File: src/rtl/rd_burst_master_if.sv
// Request / memory / response signal bundle for rd_burst_master.
interface rd_burst_master_if #(
  parameter int unsigned ADDR_W = 8,
  parameter int unsigned DATA_W = 8
);
  logic              req_valid;
  logic [ADDR_W-1:0] req_addr;
  logic              req_ready;
  logic              rd;
  logic [ADDR_W-1:0] addr;
  logic [DATA_W-1:0] mem_rdata;
  logic              resp_valid;
  logic [DATA_W-1:0] resp_data;

  // Seen from the burst master
  modport master (
    input  req_valid, req_addr, mem_rdata,
    output req_ready, rd, addr, resp_valid, resp_data
  );

  // Seen from the user / memory side
  modport slave (
    output req_valid, req_addr, mem_rdata,
    input  req_ready, rd, addr, resp_valid, resp_data
  );
endinterface

File: src/rtl/rd_burst_master.sv
// Queues read requests and issues each as a two-cycle rd strobe with a stable
// address, followed by one gap cycle; returned data is presented as a one-cycle
// response strobe.
module rd_burst_master #(
  parameter int unsigned ADDR_W = 8,
  parameter int unsigned DATA_W = 8,
  parameter int unsigned DEPTH  = 4
) (
  input  logic                     clk,
  input  logic                     rst,
  input  logic                     ce,
  rd_burst_master_if.master        bus,
  output logic                     busy
);
  localparam int unsigned PtrW = $clog2(DEPTH);
  localparam int unsigned CntW = $clog2(DEPTH + 1);
  localparam logic [CntW-1:0] FullCnt = CntW'(DEPTH);

  typedef enum logic [1:0] {StIdle, StRd1, StRd2, StGap} state_e;

  state_e            state_q, state_d;
  logic [ADDR_W-1:0] fifo_q [DEPTH];
  logic [PtrW-1:0]   wptr_q, wptr_d, rptr_q, rptr_d;
  logic [CntW-1:0]   count_q, count_d;
  logic              rd_q, rd_d;
  logic [ADDR_W-1:0] addr_q, addr_d;
  logic              resp_valid_q, resp_valid_d;
  logic [DATA_W-1:0] resp_data_q, resp_data_d;
  logic              full, empty, push, pop;

  assign full  = (count_q == FullCnt);
  assign empty = (count_q == '0);
  // Ready ignores a same-cycle pop so it depends on the count alone
  assign push  = bus.req_valid && !full;

  assign bus.req_ready  = !full;
  assign bus.rd         = rd_q;
  assign bus.addr       = addr_q;
  assign bus.resp_valid = resp_valid_q;
  assign bus.resp_data  = resp_data_q;
  assign busy           = (state_q != StIdle) || !empty;

  // FSM next state, read launch and response capture
  always_comb begin
    state_d      = state_q;
    pop          = 1'b0;
    addr_d       = addr_q;
    resp_valid_d = 1'b0;
    resp_data_d  = resp_data_q;
    unique case (state_q)
      StIdle, StGap: begin
        // ce only matters here, so a burst in flight always completes
        if (!empty && ce) begin
          state_d = StRd1;
          pop     = 1'b1;
          addr_d  = fifo_q[rptr_q];
        end else begin
          state_d = StIdle;
        end
      end
      StRd1: state_d = StRd2;
      StRd2: begin
        state_d      = StGap;
        resp_valid_d = 1'b1;
        resp_data_d  = bus.mem_rdata;
      end
      default: state_d = StIdle;
    endcase
    rd_d = (state_d == StRd1) || (state_d == StRd2);
  end

  // FIFO pointer and occupancy bookkeeping
  always_comb begin
    wptr_d  = push ? wptr_q + PtrW'(1) : wptr_q;
    rptr_d  = pop  ? rptr_q + PtrW'(1) : rptr_q;
    count_d = count_q;
    if (push && !pop) begin
      count_d = count_q + CntW'(1);
    end else if (pop && !push) begin
      count_d = count_q - CntW'(1);
    end
  end

  // FIFO storage; contents need no reset since the count gates every read
  always_ff @(posedge clk) begin
    if (push) begin
      fifo_q[wptr_q] <= bus.req_addr;
    end
  end

  // State and output registers; reset aborts any read in flight
  always_ff @(posedge clk) begin
    if (rst) begin
      state_q      <= StIdle;
      wptr_q       <= '0;
      rptr_q       <= '0;
      count_q      <= '0;
      rd_q         <= 1'b0;
      addr_q       <= '0;
      resp_valid_q <= 1'b0;
      resp_data_q  <= '0;
    end else begin
      state_q      <= state_d;
      wptr_q       <= wptr_d;
      rptr_q       <= rptr_d;
      count_q      <= count_d;
      rd_q         <= rd_d;
      addr_q       <= addr_d;
      resp_valid_q <= resp_valid_d;
      resp_data_q  <= resp_data_d;
    end
  end
endmodule

File: src/flat_wrapper.sv
// flat-port wrapper written by rule: the top's interface ports become plain ports
module rd_burst_master_flat 
#(
  parameter int unsigned ADDR_W = 8,
  parameter int unsigned DATA_W = 8,
  parameter int unsigned DEPTH  = 4
)
  (clk, rst, ce, busy, bus_req_valid, bus_req_addr, bus_mem_rdata, bus_req_ready, bus_rd, bus_addr, bus_resp_valid, bus_resp_data);
  rd_burst_master_if #(.ADDR_W(ADDR_W), .DATA_W(DATA_W)) bus_i ();
  input  logic clk;
  input  logic rst;
  input  logic ce;
  output logic busy;
  input wire logic [$bits(bus_i.req_valid)-1:0] bus_req_valid;
  input wire logic [$bits(bus_i.req_addr)-1:0] bus_req_addr;
  input wire logic [$bits(bus_i.mem_rdata)-1:0] bus_mem_rdata;
  output wire logic [$bits(bus_i.req_ready)-1:0] bus_req_ready;
  output wire logic [$bits(bus_i.rd)-1:0] bus_rd;
  output wire logic [$bits(bus_i.addr)-1:0] bus_addr;
  output wire logic [$bits(bus_i.resp_valid)-1:0] bus_resp_valid;
  output wire logic [$bits(bus_i.resp_data)-1:0] bus_resp_data;
  assign bus_i.req_valid = bus_req_valid;
  assign bus_i.req_addr = bus_req_addr;
  assign bus_i.mem_rdata = bus_mem_rdata;
  assign bus_req_ready = bus_i.req_ready;
  assign bus_rd = bus_i.rd;
  assign bus_addr = bus_i.addr;
  assign bus_resp_valid = bus_i.resp_valid;
  assign bus_resp_data = bus_i.resp_data;
  rd_burst_master #(.ADDR_W(ADDR_W), .DATA_W(DATA_W), .DEPTH(DEPTH)) u_core (.clk(clk), .rst(rst), .ce(ce), .bus(bus_i), .busy(busy));
endmodule
File: config.mk
export PLATFORM = ihp-sg13g2
export DESIGN_NAME = rd_burst_master_flat
export DESIGN_NICKNAME = d
export VERILOG_FILES = /design/src/rtl/rd_burst_master_if.sv /design/src/rtl/rd_burst_master.sv /design/src/flat_wrapper.sv
export SDC_FILE = /design/constraint.sdc
export NUM_CORES = 1
export LEC_CHECK = 0
export ABC_AREA = 0
export ABC_CLOCK_PERIOD_IN_PS = 1250
export BUFFER_PORTS_ARGS = -buffer_cell sg13g2_buf_1
export CAP_MARGIN = 30
export CORE_UTILIZATION = 55
export CTS_CLUSTER_DIAMETER = 30
export DETAILED_ROUTE_END_ITERATION = 12
export PLACE_DENSITY_LB_ADDON = 0.12
export SYNTH_ARGS = -nofsm -noshare
export SYNTH_HDL_FRONTEND = slang
export SYNTH_SLANG_ARGS = --single-unit
File: constraint.sdc
create_clock -name clk -period 1.25 [get_ports clk]
set_input_delay 0.1875 -clock clk [delete_from_list [all_inputs] [get_ports clk]]
set_output_delay 0.1875 -clock clk [all_outputs]
set_load 0.02 [all_outputs]
# After elaboration in Yosys (flattened, before gate mapping)
# Memory sizes are Yosys's and may differ from the RTL's. A register that Yosys moved wholly into a read port is not among the register bits.
# Cells that the tools add are included.
[totals]
mem_count = 1
inputBits = 20
regBits = 19
ram_bits = 32
output_inout_bits = 20
[mem_list]
columns = ["name", "depth", "width", "read_ports", "rd_ports_with_merged_regs", "wr", "line_no", "rtl"]
rows = [
  ["u_core.fifo_q", 4, 8, 1, 1, 1, "rd_burst_master.sv:22", "logic [ADDR_W-1:0] fifo_q [DEPTH];"],
]
[op_classes]
n_reduce_logical = 16
mux = 9
addsub = 4
n_eq_ne = 6
[op_table]
columns = ["op", "n"]
rows = [
  ["equality test 2 bit (second input constant)", 3],
  ["two-way mux 1 bit", 6],
  ["two-way mux 3 bit", 2],
  ["one-hot mux 2 bit (3 select lines)", 1],
  ["adder 2 x 1 -> 2 bit (second input constant)", 2],
  ["equality test 2 x 1 -> 1 bit (second input constant)", 2],
  ["logical AND 1 bit", 4],
  ["logical NOT 1 bit", 4],
  ["nonzero test 2 bit", 2],
  ["adder 3 x 1 -> 3 bit (second input constant)", 1],
  ["equality test 3 bit (second input constant)", 1],
  ["logical NOT 3 bit", 1],
  ["subtractor 3 x 1 -> 3 bit (second input constant)", 1],
  ["logical NOT 2 bit", 1],
  ["logical OR 1 bit", 2],
  ["AND reduction 2 bit", 1],
  ["OR reduction 2 bit", 1],
]

# Longest topological paths before layout
# Gate-level depths: netlist (run 1).
[logic_depth]
word_depth = 8
mapped_depth = 6
ltp_nobuf = 4

# Worst setup path before layout (run 1)
# No wires, ideal clock.
[synth_timing]
path_kind = "flip-flop to flip-flop"
startpoint = "register u_core.count_q[0]"
endpoint = "memory u_core.fifo_q[0][0]"
path_buffers = 1
slack_ps = 260
setup_time_ps = 122
t_arrival_ps = 869
stages_incl_launch_ff = 6
path_cell_list = "dfrbpq_1 -> buf_8 -> or2_1 -> o21ai_1 -> nor3_2 -> mux2_1"
[synth_via]
elab_chain_len = 5
[synth_rtl]
columns = ["item", "line_no", "rtl"]
rows = [
  ["start, declared", "rd_burst_master.sv:24", "logic [CntW-1:0] count_q, count_d;"],
  ["start signal, assigned", "rd_burst_master.sv:106", "count_q <= count_d;"],
  ["equality test 3 bit", "rd_burst_master.sv:31", "assign full = (count_q == FullCnt);"],
  ["logical NOT 1 bit", "rd_burst_master.sv:34", "assign push = bus.req_valid && !full;"],
  ["logical AND 1 bit", "rd_burst_master.sv:34", ""],
  ["two-way mux 1 bit", "rd_burst_master.sv:86", "if (push) begin"],
  ["two-way mux 1 bit (not written as such)", "rd_burst_master.sv:87", "fifo_q[wptr_q] <= bus.req_addr;"],
  ["end, declared", "rd_burst_master.sv:22", ""],
]
# No other way between the ends.

# Worst setup path after layout (run 1)
[layout_timing]
startpoint = "register u_core.count_q[0]"
endpoint = "output busy"
[layout_via]
elab_chain_len = 3
[layout_rtl]
columns = ["item", "line_no", "rtl"]
rows = [
  ["logical NOT 3 bit", "rd_burst_master.sv:32", "assign empty = (count_q == '0);"],
  ["logical NOT 1 bit", "rd_burst_master.sv:41", "assign busy = (state_q != StIdle) || !empty;"],
  ["logical OR 1 bit", "rd_burst_master.sv:41", ""],
  ["end, declared", "flat_wrapper.sv:13", "output logic busy;"],
]
# No other way between the ends.

==> results by stage, run 1 <==
Run status:
- The flow ran to the end, but the final reports show violations.
- The final reports fail on max-fanout violations.

Worst setup path:
- The worst setup path endpoint is busy.
- The worst endpoint data arrival time is 1.04 ns.
- The startpoint of the worst register-to-register path is u_core.count_q[0].
- Data on the critical path is required at its endpoint by 1.06 ns.
- On the worst path, the slowest cell contributes a delay of 0.20 ns.
- The critical path's slowest cell is sg13g2_dfrbpq_2.
- The number of cells traversed by the worst register-to-register path is 7.
- STA classifies the critical path endpoint as a primary output.
- In this run the register-to-register setup slack is 0.11 ns.
- In this run the worst path has a maximum fanout of 5.
- The first element of the critical path is u_core.count_q[0].
- The startpoint kind of the worst setup timing path is a flop.
- The signal on the critical path passes through buf_8 > or3_1 > or3_1 > buf_8.
- The critical path is of the flop to primary output type.
- The terminus of the critical flop-to-flop path is u_core.fifo_q[0][5].

Yosys:
- The share of cell area taken by muxes after synthesis is between 10% and 20%.
- After Yosys synthesis, and, or, nand and nor cells account for 11.2% of the synthesized area.
- The post-synthesis average cell area is 22.7 sq um.
- The number of cells produced by synthesis is 212.
- Sorting the synthesized cells by area gives the leading types as sg13g2_dfrbpq_1 60%, sg13g2_mux2_1 12%, sg13g2_mux4_1 6.3%.
- The post-synthesis cell type count is 29.
- The xor/xnor cell area share of the yosys netlist is 1.21%.
- The sequential area share after synthesis is 60.2%.
- By area, the combinational part of the netlist is dominated by multiplexers.
- The synthesized design contains 59 register bits.
- The most area-hungry cell type in the Yosys netlist is sg13g2_dfrbpq_1.
- The total of warnings raised by yosys is 1.
- Of the post-synthesis cell area, the dominant cell type holds 60.2%.
- The total standard cell area after synthesis is 4800 sq um.
- The fraction of the mapped netlist area in compound gates is under 10%.

Pwr:
- The total power after layout is approximately 5300 uW.
- The power per standard cell area is about 900 nW/um^2.
- Across the VDD grid, the largest voltage drop is 14.6 mV.
- In this run the static leakage power is around 0.19 uW.

Floorplanning:
- The total I/O pin count is 40.
- The floorplan die width is 128 microns.
- In this run the standard cell core region covers ~8400 sq um.
- Measured along the y axis, the die boundary spans roughly 130 microns.
- The initial utilization of the core area, before any placement, comes to 56.9%.
- The floorplan row count is 24.
- The floorplan step defined a die boundary enclosing between 15,000 and 20,000 sq um.
- The number of well-tap cells placed is 0.

Final layout:
- Cells with a size suffix above 1 make up 8.36% of the layout.
- The final core utilization is 72.1%.
- The area growth from synthesis to layout is 26.8%.
- The number of nets in the final layout is around 360.
- The antenna cell count is 0.

Place:
- The number of buffers inserted by port buffering is 39.
- The global placement routability congestion is 0.455.
- The HPWL after detailed placement is roughly 5600 microns.

STA:
- The final critical path takes up 98.4% of the cycle.
- The number of max-fanout violations in the final report is 1.
- The post-route worst hold slack is 0.0223 ns.
- The worst max-slew margin expressed relative to the limit is 87.5%.
- The worst path in the final design needs a cycle of 1.23 ns, including I/O delays and setup.
- The final number of max-transition violations is 0.
- The pin slew with the least headroom to its limit is 0.314 ns.
- The number of setup violations in the final report is 0.
- The worst clock skew on the final layout is 0.00442 ns.
- Setup repair after global routing could not meet its margin everywhere.
- Based on the critical path, the design can be clocked at up to 813 MHz.
- The final-layout setup total negative slack is 0 ns.
- The count of endpoints failing hold in the final timing report is 0.

Clock network:
- The H-tree generated during clock tree synthesis spans 4 levels.
- The clock transition at the registers of the reported paths is 0.03 ns.
- TritonCTS built the clock tree.
- The root buffer cell is sg13g2_buf_4.
- Clock tree synthesis found a total of 59 sinks.
- Counting the buffers created by CTS gives 17.
- Clock latency on the worst-skew pair, taken at its later pin, is 0.33 ns.
- The maximum count of clock buffers along a single path is 2.

GRT:
- Entering global routing, the biggest net connects 17 pins.
- The number of antenna violations at the first check in global routing was 0.
- The global-route wire length before repair is roughly 12,000 microns.
- The via count of the first global-routing pass came to 1,940.
- The leftover overflow at the end of global routing is 0.
- The overall routing resource usage is 6.90%.

Detailed routing:
- The DRC violation total after the first TritonRoute iteration is 97.
- Wires add up to 7650 microns.
- The via count is 1,864.
- The count of unresolved DRC violations after routing is 0.
- Dividing the detail-routed via count by the number of cells gives 5.37.
- The routed length per instance is 22.0 microns.
- In this run the remaining antenna-violating nets after routing total 0.
- For this run, the detailed router's first-pass iteration total came to 4.

Job:
- The number of max-capacitance violations reported is 0.

Worst hold path:
- The path category of the worst min-delay check is input pin to flop.
sequential cells by signal, indices dropped and copies added, names as in the netlist:
register	count
u_core.bus.addr	8
u_core.bus.rd	1
u_core.bus.resp_data	8
u_core.bus.resp_valid	1
u_core.count_q	3
u_core.fifo_q	32
u_core.rptr_q	2
u_core.state_q	2
u_core.wptr_q	2
kinds of logic (layout without fill, tap and decap cells):
kind of cell | count (synthesis) | in the layout
AOI/OAI and AO/OA | 30 | 30
buffers and inverters | 16 | 93
other | 1 | 59
muxes | 40 | 40
DFF | 59 | 59
xor gates and xnor gates | 4 | 4
and+or+nand+nor | 62 | 62
placed cells by master (no fill, tap or decap):
cell              n
sg13g2_a21o_1     2
sg13g2_a21oi_1   23
sg13g2_a21oi_2    1
sg13g2_and3_1     1
sg13g2_and4_1     1
sg13g2_buf_1     58
sg13g2_buf_2      4
sg13g2_buf_4      2
sg13g2_buf_8     20
sg13g2_dfrbpq_1  58
sg13g2_dfrbpq_2   1
sg13g2_inv_1      9
sg13g2_mux2_1    32
sg13g2_mux4_1     8
sg13g2_nand2_1   27
sg13g2_nand2b_1  10
sg13g2_nand3_1    5
sg13g2_nand3b_1   1
sg13g2_nand4_1    3
sg13g2_nor2_1     6
sg13g2_nor2b_1    2
sg13g2_nor3_1     1
sg13g2_nor3_2     1
sg13g2_nor4_1     1
sg13g2_o21ai_1    4
sg13g2_or2_1      1
sg13g2_or3_1      2
sg13g2_tiehi     59
sg13g2_xnor2_1    2
sg13g2_xor2_1     2
per-layer routing:
metal   wire length [microns]  track usage [%]  part of all wire [%]  up-vias
Metal1                      -                -                     -     1013
Metal2                   4380             18.4                    57      820
Metal3                   3200             10.2                    42       29
Metal4                     69                0                  0.90        2
Metal5                      1                0                 0.013        -
power by group:
group / total (uW) / switching [uW] / internal [uW]
Clock: 1520 / 545 / 975
Sequential: 3190 / 138 / 3060
Combinational: 636 / 259 / 377
timing repair:
action                                 4_1_cts  5_1_grt
pin swaps                                    0        3
gates resized for setup                      3        4
endpoints found under the hold margin        0        0
hold buffers                                 0        0
setup buffers                                0        7
setup endpoints to repair                    2       10
through the flow:
stage	cells	area (sq um)	worst slack, ns
after floorplan	270	5230	0.260
after global placement	318	5560	0.0281
after detailed placement	318	5560	0.0168
after CTS	340	5990	0.00718
after global routing	347	6090	-0.0369
final	347	6090	0.0196
how the worst min path moves through the flow:
stage / startpoint / slack (ns) / cells after the start / endpoint
floorplan: bus_mem_rdata[0] / 0.29 / 2 / u_core.bus.resp_data[0]
global placement: u_core.bus.addr[0] / 0.28 / 2 / u_core.bus.addr[0]
detailed placement: u_core.bus.addr[5] / 0.29 / 2 / u_core.bus.addr[5]
CTS: bus_mem_rdata[5] / 0.02 / 3 / u_core.bus.resp_data[5]
global route: bus_mem_rdata[4] / 0.01 / 3 / u_core.bus.resp_data[4]
finish: bus_mem_rdata[3] / 0.02 / 3 / u_core.bus.resp_data[3]
area by class of cell:
type | count | area (sq um)
Inverter | 4 | 21.8
Tie cell | 59 | 428
Clock inverter | 5 | 27.2
Fill cell | 374 | 2360
Timing Repair Buffer | 67 | 566
Clock buffer | 17 | 392
Sequential cell | 59 | 2890
Multi-Input combinational cell | 136 | 1770
synthesized netlist by cell type, drive strengths merged:
library cell  count
or2               1
inv               4
nor4              1
nand2            27
o21ai             4
nor2              6
tiehi             1
or3               2
and3              1
dfrbpq           59
xnor2             2
a21oi            24
a21o              2
xor2              2
nand4             3
nor3              2
and4              1
nor2b             2
nand3b            1
nand2b           10
mux4              8
buf              12
mux2             32
nand3             5
worst max-delay path, delay by kind of cell (launching register included):
family | cells | cell delay, ns
flip-flops | 1 | 0.20
buffers and inverters | 2 | 0.17
AND/OR/NAND/NOR | 2 | 0.33
Note: power is estimated with default switching activity, not from simulation.
==> run 2: changes to the inputs <==
Settings changed: GPL_TIMING_DRIVEN from default to 0.
==> run 2 against run 1 <==
  * The flow still finishes with violations (max-fanout violations)
  * Sequential power hardly changed
  * Die area unchanged
  * Routed wire length rose by 1.7%
  * Sequential cell count did not move
  * Critical endpoint unchanged
==> results by stage, run 2 (same netlist as run 1, synthesis figures left out) <==
STA:
- The final number of max-transition violations is 0 (unchanged).
- The number of setup violations in the final report is 0 (unchanged).
- The count of endpoints failing hold in the final timing report is 0 (unchanged).
- The pin slew with the least headroom to its limit is 0.330 ns (+0.0157 ns).
- The worst max-slew margin expressed relative to the limit is 86.9% (-0.63 points).
- The part of the cycle the worst path needs is 97.1% (-1.3 points).
- The post-route minimum period is 1.21 ns (-0.0160 ns).
- The worst clock skew on the final layout is 0.00513 ns (+0.000708 ns).
- The final-layout setup total negative slack is 0 ns (unchanged).
- The maximum clock frequency came to 823 MHz (+1.3%).
- The post-route worst hold slack is 0.0258 ns (+0.00352 ns).
- The final critical-path setup slack came to 0.0356 ns (+0.0160 ns).
- The number of max-fanout violations in the final report came to 1 (unchanged).
- Setup repair after global routing could not meet its margin everywhere.

Pwr:
- The share of power burned in registers is 59.5% (-0.2 points).
- The power per standard cell area is 874 nW/um^2 (-0.44%).
- The combinational group share of total power came to 12.4% (+0.5 points).
- The switching share of power is 17.4% (-0.18 points).
- The net load switching power is 932 uW (-1.0%).
- The worst supply voltage drop on vdd is 4.08 mV (-72%).
- The total power after layout is 5350 uW (about the same).
- The clock share of power is 28.2% (-0.2 points).
- The internal power of the cells is 4420 uW (+0.22%).
- The leakage power was 0.184 uW (-0.78%).

Detailed routing:
- The DRC violation total after the first TritonRoute iteration is 78 (-20%).
- The via count is 1,828 (-1.9%).
- The via count normalized by instance count is 5.25 (-2.2%).
- The routed length per instance is 22.3 microns (+1.4%).
- The total wire length is 7780 microns (+1.7%).
- The count of unresolved DRC violations after routing was 0 (unchanged).
- The number of routed nets with antenna violations was 0 (unchanged).
- The detailed-router iteration count before antenna repair is 4 (unchanged).

Final layout:
- The number of nets in the final layout is 365 (+0.27%).
- The area growth from synthesis to layout is 27.4%.
- u_core.fifo_q holds more flip-flops than any other register.
- The antenna cell count is 0 (unchanged).
- Leaving out fill and tap cells, the most frequent cells in the layout are 59 x sg13g2_tiehi, 57 x sg13g2_dfrbpq_1, 53 x sg13g2_buf_1, 32 x sg13g2_mux2_1, 27 x sg13g2_nand2_1.
- The multi-input logic area is 1770 sq um (+0.21%).
- The proportion of layout cells with a drive suffix above 1 was 10.3% (+2.0 points).
- The number of filler instances in the final layout is 381 (+1.9%).
- The storage element area is 2890 sq um (about the same).
- The number of flip-flops under the largest register name was 32 (unchanged).
- The post-route standard cell area excluding fillers is 6120 sq um (+0.45%).
- The leading cell type in the layout, fill and taps excluded is sg13g2_tiehi.

Floorplanning:
- The total I/O pin count was 40 (unchanged).
- The number of well-tap cells placed is 0 (unchanged).
- The floorplan row count was 24 (unchanged).
- The floorplan die width is 128 microns (unchanged).
- The die outline area is 16,500 sq um (unchanged).
- The die outline height was 128 microns (unchanged).
- The core footprint was 8450 sq um (unchanged).
- The starting utilization of the core area is 56.9% (unchanged).

GRT:
- The global-route wire length before repair was 12,300 microns (+1.1%).
- The via count of the first global-routing pass came to 1,967 (+1.4%).
- The leftover overflow at the end of global routing was 0 (unchanged).
- The maximum number of pins on one net before global-route repair is 17 (unchanged).
- The number of antenna violations at the first check in global routing came to 0 (unchanged).
- The overall routing resource usage was 7.02% (+0.12 points).

Job:
- The number of max-capacitance violations reported came to 0 (unchanged).

Worst setup path:
- The critical path capture point type is a primary output.
- The critical path is of the flop to primary output type.
- The required time of the critical path is 1.06 ns (about the same).
- The maximum fanout along the worst path is 5 (unchanged).
- STA classifies the critical path startpoint as a flop.
- The worst endpoint data arrival time is 1.03 ns (about the same).

Run status:
- The final reports fail on max-fanout violations.
- The flow ran to the end, but the final reports show violations.

Clock network:
- The clock latency at the later pin of the worst-skew pair is 0.33 ns (about the same).
- The clock transition at the registers of the reported paths was 0.03 ns (about the same).
- The total number of H-tree levels came to 4 (unchanged).
- The TritonCTS buffer count is 17 (unchanged).
- The clock tree from TritonCTS is done.
- The maximum count of clock buffers along a single path came to 2 (unchanged).
- The number of clock sinks seen by CTS was 59 (unchanged).
- Clock tree synthesis selected as its root buffer the cell sg13g2_buf_4.

Place:
- The pre-CTS setup slack came to -0.168 ns (-0.185 ns).
- The global placement routability congestion was 0.454 (-0.18%).
- The area of placed instances is 5570 sq um (+0.20%).
- The number of buffers inserted by port buffering is 38 (-2.6%).
- The HPWL after detailed placement is 5470 microns (-1.5%).

Worst hold path:
- In this run the worst hold path is classified as input pin to flop.
## run 2: cell types whose count changed in the layout (fill, tap and decap cells not counted), sizes merged
| cell | before | now |
|---|---|---|
| dlygate4sd3 | 0 | 1 |
## run 2: cell type report
type | count | area share [%]
clock buffers | 17 | 6.40
repair buffers | 57 | 8.03
plain buffers | 11 | 1.57
multi-input cells | 136 | 28.9
clock inverters | 5 | 0.445
tie cells | 59 | 7.00
flip-flops and latches | 59 | 47.3
inverters | 4 | 0.356
## run 2: repair_timing
item / CTS / global route
hold endpoints to repair: 1 / 0
hold buffers: 1 / 0
setup buffers: 3 / 5
endpoints found under the setup margin: 28 / 9
cloned: 0 / 0
resized for setup: 7 / 7
pin swaps: 4 / 2
## run 2: power groups by stage
stage               Clock (uW)  Sequential, uW  Combinational (uW)
floorplan                    0            3190                 453
global placement             0            3200                 584
detailed placement           0            3210                 609
CTS                       1530            3190                 643
global route              1610            3220                 725
finish                    1510            3180                 662
## run 2: stage by stage
stage / utilization (%) / instances
finish: 72.4 / 348
global route: 72.4 / 348
CTS: 71.8 / 343
detailed placement: 66.0 / 318
global placement: 65.1 / 308
floorplan: - / 270
## run 2: final timing paths
| kind | start | end | slack, ns | depth (start not counted) |
|---|---|---|---|---|
| worst max-delay path | u_core.count_q[0] | busy | 0.04 | 4 |
| worst min-delay path | bus_mem_rdata[3] | u_core.bus.resp_data[3] | 0.03 | 3 |
| worst max register to register | u_core.count_q[1] | u_core.bus.addr[6] | 0.07 | 7 |
| worst min register to register | u_core.bus.resp_data[3] | u_core.bus.resp_data[3] | 0.29 | 2 |
## run 2: metal layers
layer	share of wire (%)	wire length (microns)	GRT usage, %
Metal2	53	4120	16.9
Metal3	45	3510	11.7
Metal5	0	0	0
Metal4	1.9	147	0
## run 2: critical path: stages, from the launching register on
cell             delay (ns)
sg13g2_dfrbpq_2        0.19
sg13g2_buf_8           0.08
sg13g2_or3_1           0.17
sg13g2_or3_1           0.16
sg13g2_buf_8           0.09
==> run 3: changes to the inputs <==
==> constraint.sdc (replaced) <==
create_clock -name clk -period 1.25 [get_ports clk]
set_input_delay 0.0625 -clock clk [delete_from_list [all_inputs] [get_ports clk]]
set_output_delay 0.0625 -clock clk [all_outputs]
set_load 0.02 [all_outputs]
==> run 3 against run 2 <==
  * The run still ends with max-fanout violations unresolved
  * Combinational power grew 2%
  * Non-clock buffer count grew 13
  * Final area grew 4.0%
  * Sequential power is essentially flat
  * Clock skew grew 0.00067 ns
  * Worst setup slack gained 0.046 ns
  * Maximum frequency grew 4.0%
  * Critical path depth grew 1
  * Clock-buffer cell count is the same
  * Via count grew 3.6%
  * Routed wire length grew 3.3%
==> results by stage, run 3 (same netlist as run 1, synthesis figures left out) <==
STA:
- The worst clock skew on the final layout came to 0.00580 ns (+0.000670 ns).
- The number of max-fanout violations in the final report came to 1 (unchanged).
- The part of the cycle the worst path needs was 93.4% (-3.7 points).
- The final number of max-transition violations was 0 (unchanged).
- The number of setup violations in the final report is 0 (unchanged).
- The maximum clock frequency is 856 MHz (+4.0%).
- The final-layout setup total negative slack came to 0 ns (unchanged).
- The worst max-slew margin expressed relative to the limit was 89.2% (+2.4 points).
- The final critical-path setup slack is 0.0819 ns (+0.0462 ns).
- The count of endpoints failing hold in the final timing report was 0 (unchanged).
- The pin slew with the least headroom to its limit is 0.270 ns (-0.0599 ns).
- The post-route minimum period was 1.17 ns (-0.0462 ns).

Detailed routing:
- The DRC violation total after the first TritonRoute iteration is 109 (+40%).
- The routed wire length on Metal3 is 3570 microns (+1.9%).
- The routed length per instance is 22.2 microns (-0.45%).
- The number of routed nets with antenna violations is 0 (unchanged).
- The via count is 1,894 (+3.6%).
- The wire length on Metal2 is 4290 microns (+4.1%).
- The total wire length is 8030 microns (+3.3%).
- The detailed-router iteration count before antenna repair came to 4 (unchanged).
- The Metal4 wire length is 164 microns (+12%).
- The via count normalized by instance count is 5.25 (-0.12%).
- The count of unresolved DRC violations after routing came to 0 (unchanged).

Final layout:
- The proportion of layout cells with a drive suffix above 1 is 9.42% (-0.93 points).
- The most flop-heavy register is u_core.fifo_q.
- The top cell types in the final layout, fill and taps aside, are 59 x sg13g2_dfrbpq_1, 59 x sg13g2_tiehi, 51 x sg13g2_buf_1, 32 x sg13g2_mux2_1, 27 x sg13g2_nand2_1.
- The antenna cell count is 0 (unchanged).
- The number of filler instances in the final layout is 365 (-4.2%).
- The number of nets in the final layout is 378 (+3.6%).
- The area growth from synthesis to layout is 32.4%.
- The number of flip-flops under the largest register name is 32 (unchanged).
- The final core utilization is 75.3% (+2.9 points).

GRT:
- The overall routing resource usage is 7.31% (+0.29 points).
- The global-route wire length before repair is 12,800 microns (+4.3%).
- The maximum number of pins on one net before global-route repair is 17 (unchanged).
- The number of antenna violations at the first check in global routing is 0 (unchanged).
- The via count of the first global-routing pass is 2,032 (+3.3%).
- The leftover overflow at the end of global routing is 0 (unchanged).

Clock network:
- TritonCTS built the clock tree.
- The number of clock sinks seen by CTS is 59 (unchanged).
- The total number of H-tree levels is 4 (unchanged).
- The clock transition at the registers of the reported paths is 0.03 ns (about the same).
- The root buffer cell is sg13g2_buf_4.
- The TritonCTS buffer count is 17 (unchanged).
- The clock latency at the later pin of the worst-skew pair was 0.33 ns (about the same).
- The maximum count of clock buffers along a single path is 2 (unchanged).

Worst setup path:
- The critical path is of the flop to primary output type.
- The maximum fanout along the worst path is 8 (+3).
- The first element of the critical path is u_core.count_q[0].
- The worst endpoint data arrival time came to 1.11 ns (+0.08 ns).
- The terminus of the critical flop-to-flop path is u_core.bus.addr[1].
- The required time of the critical path is 1.19 ns (+0.13 ns).
- The register-to-register setup slack is 0.10 ns (+0.03 ns).
- The number of cells traversed by the worst register-to-register path is 8 (+1).
- STA classifies the critical path startpoint as a flop.
- The startpoint of the worst register-to-register path is u_core.count_q[0].
- Following the worst setup path forward leads to its endpoint at busy.
- The worst setup path is captured at a primary output.

Place:
- The number of buffers inserted by port buffering was 38 (unchanged).
- The HPWL after detailed placement is 5470 microns (unchanged).
- The global placement routability congestion came to 0.454 (unchanged).
- The pre-CTS setup slack was -0.168 ns (unchanged).

Pwr:
- The switching share of power is 17.4% (-0.048 points).
- The net load switching power is 932 uW (about the same).
- The total power after layout came to 5360 uW (+0.27%).
- The share of power burned in registers is 59.3% (-0.2 points).
- The worst supply voltage drop on vdd came to 3.80 mV (-6.9%).
- The power per standard cell area is 843 nW/um^2 (-3.6%).
- The internal power of the cells is 4430 uW (+0.33%).
- The combinational group share of total power is 12.6% (+0.2 points).
- The clock share of power is 28.1% (about the same).
- The leakage power is 0.173 uW (-5.8%).

Run status:
- The checks that failed: max-fanout violations.
- The flow ran to the end, but the final reports show violations.

Floorplanning:
- The floorplan die width is 128 microns (unchanged).
- The floorplan row count is 24 (unchanged).
- The die outline height is 128 microns (unchanged).
- The core footprint is 8450 sq um (unchanged).
- The number of well-tap cells placed is 0 (unchanged).
- The starting utilization of the core area was 56.9% (unchanged).
- The die outline area was 16,500 sq um (unchanged).
- The total I/O pin count is 40 (unchanged).

Worst hold path:
- The startpoint identified for the worst hold timing path is ce.
- The path class of the tightest hold or removal check is input pin to flop.

Job:
- The number of max-capacitance violations reported is 0 (unchanged).
==> run 3: changes by cell type in the layout (fill, tap and decap cells not counted) <==
cell	before	now
sg13g2_dfrbpq_2	2	0
sg13g2_dlygate4sd3_1	1	17
sg13g2_buf_2	8	6
sg13g2_buf_1	53	51
sg13g2_dfrbpq_1	57	59
sg13g2_nor2b_1	2	1
sg13g2_nor2b_2	0	1
sg13g2_buf_4	4	5
==> run 3: metrics by stage <==
stage | cell area, sq um | std cells | hold WS [ns]
after floorplan | 5230 | 270 | 0.168
after global placement | 5500 | 308 | 0.235
after detailed placement | 5570 | 318 | 0.203
after CTS | 6310 | 359 | 0.0544
after global routing | 6360 | 361 | 0.0702
final | 6360 | 361 | 0.0737
==> run 3: power by group through the flow <==
stage	combinational [uW]	sequential (uW)	clock (uW)
floorplan	453	3190	0
global placement	584	3200	0
detailed placement	609	3210	0
CTS	660	3190	1530
global route	742	3210	1610
finish	678	3180	1510
==> run 3: layout make-up <==
type                            count  area (sq um)  share of cell area, %
Multi-Input combinational cell    136          1770                   27.9
Clock buffer                       17           392                   6.16
Sequential cell                    59          2890                   45.4
Timing Repair Buffer               69           711                   11.2
Clock inverter                      5          27.2                  0.428
Tie cell                           59           428                   6.73
Inverter                            4          21.8                  0.342
Buffer                             12           120                   1.88
==> run 3: worst min-delay path by stage <==
| stage | cells after the start | endpoint | slack [ns] |
|---|---|---|---|
| after floorplan | 2 | u_core.bus.resp_data[0] | 0.17 |
| after global placement | 3 | u_core.bus.resp_data[4] | 0.23 |
| after detailed placement | 2 | u_core.bus.resp_data[7] | 0.20 |
| after CTS | 4 | u_core.count_q[2] | 0.05 |
| after global routing | 4 | u_core.rptr_q[1] | 0.07 |
| final | 4 | u_core.count_q[2] | 0.07 |
==> run 3: repair_timing <==
action,4_1_cts,5_1_grt
setup buffers,2,2
gates cloned,0,0
pin swaps,2,1
hold buffers,17,0
gates resized for setup,5,7
endpoints found under the hold margin,40,0
setup endpoints to repair,26,17
==> run 3: layer usage <==
| layer | vias to the layer above | part of all wire, % | track usage, % |
|---|---|---|---|
| Metal2 | 826 | 53 | 18.0 |
| Metal3 | 27 | 44 | 11.9 |
| Metal5 | - | 0 | 0 |
| Metal1 | 1041 | - | - |
| Metal4 | 0 | 2.0 | 0 |
==> run 3: critical path, stage by stage, from the launching register on <==
cell,delay (ns)
sg13g2_dfrbpq_1,0.18
sg13g2_buf_8,0.08
sg13g2_buf_4,0.09
sg13g2_or3_1,0.18
sg13g2_or3_1,0.14
sg13g2_buf_1,0.11
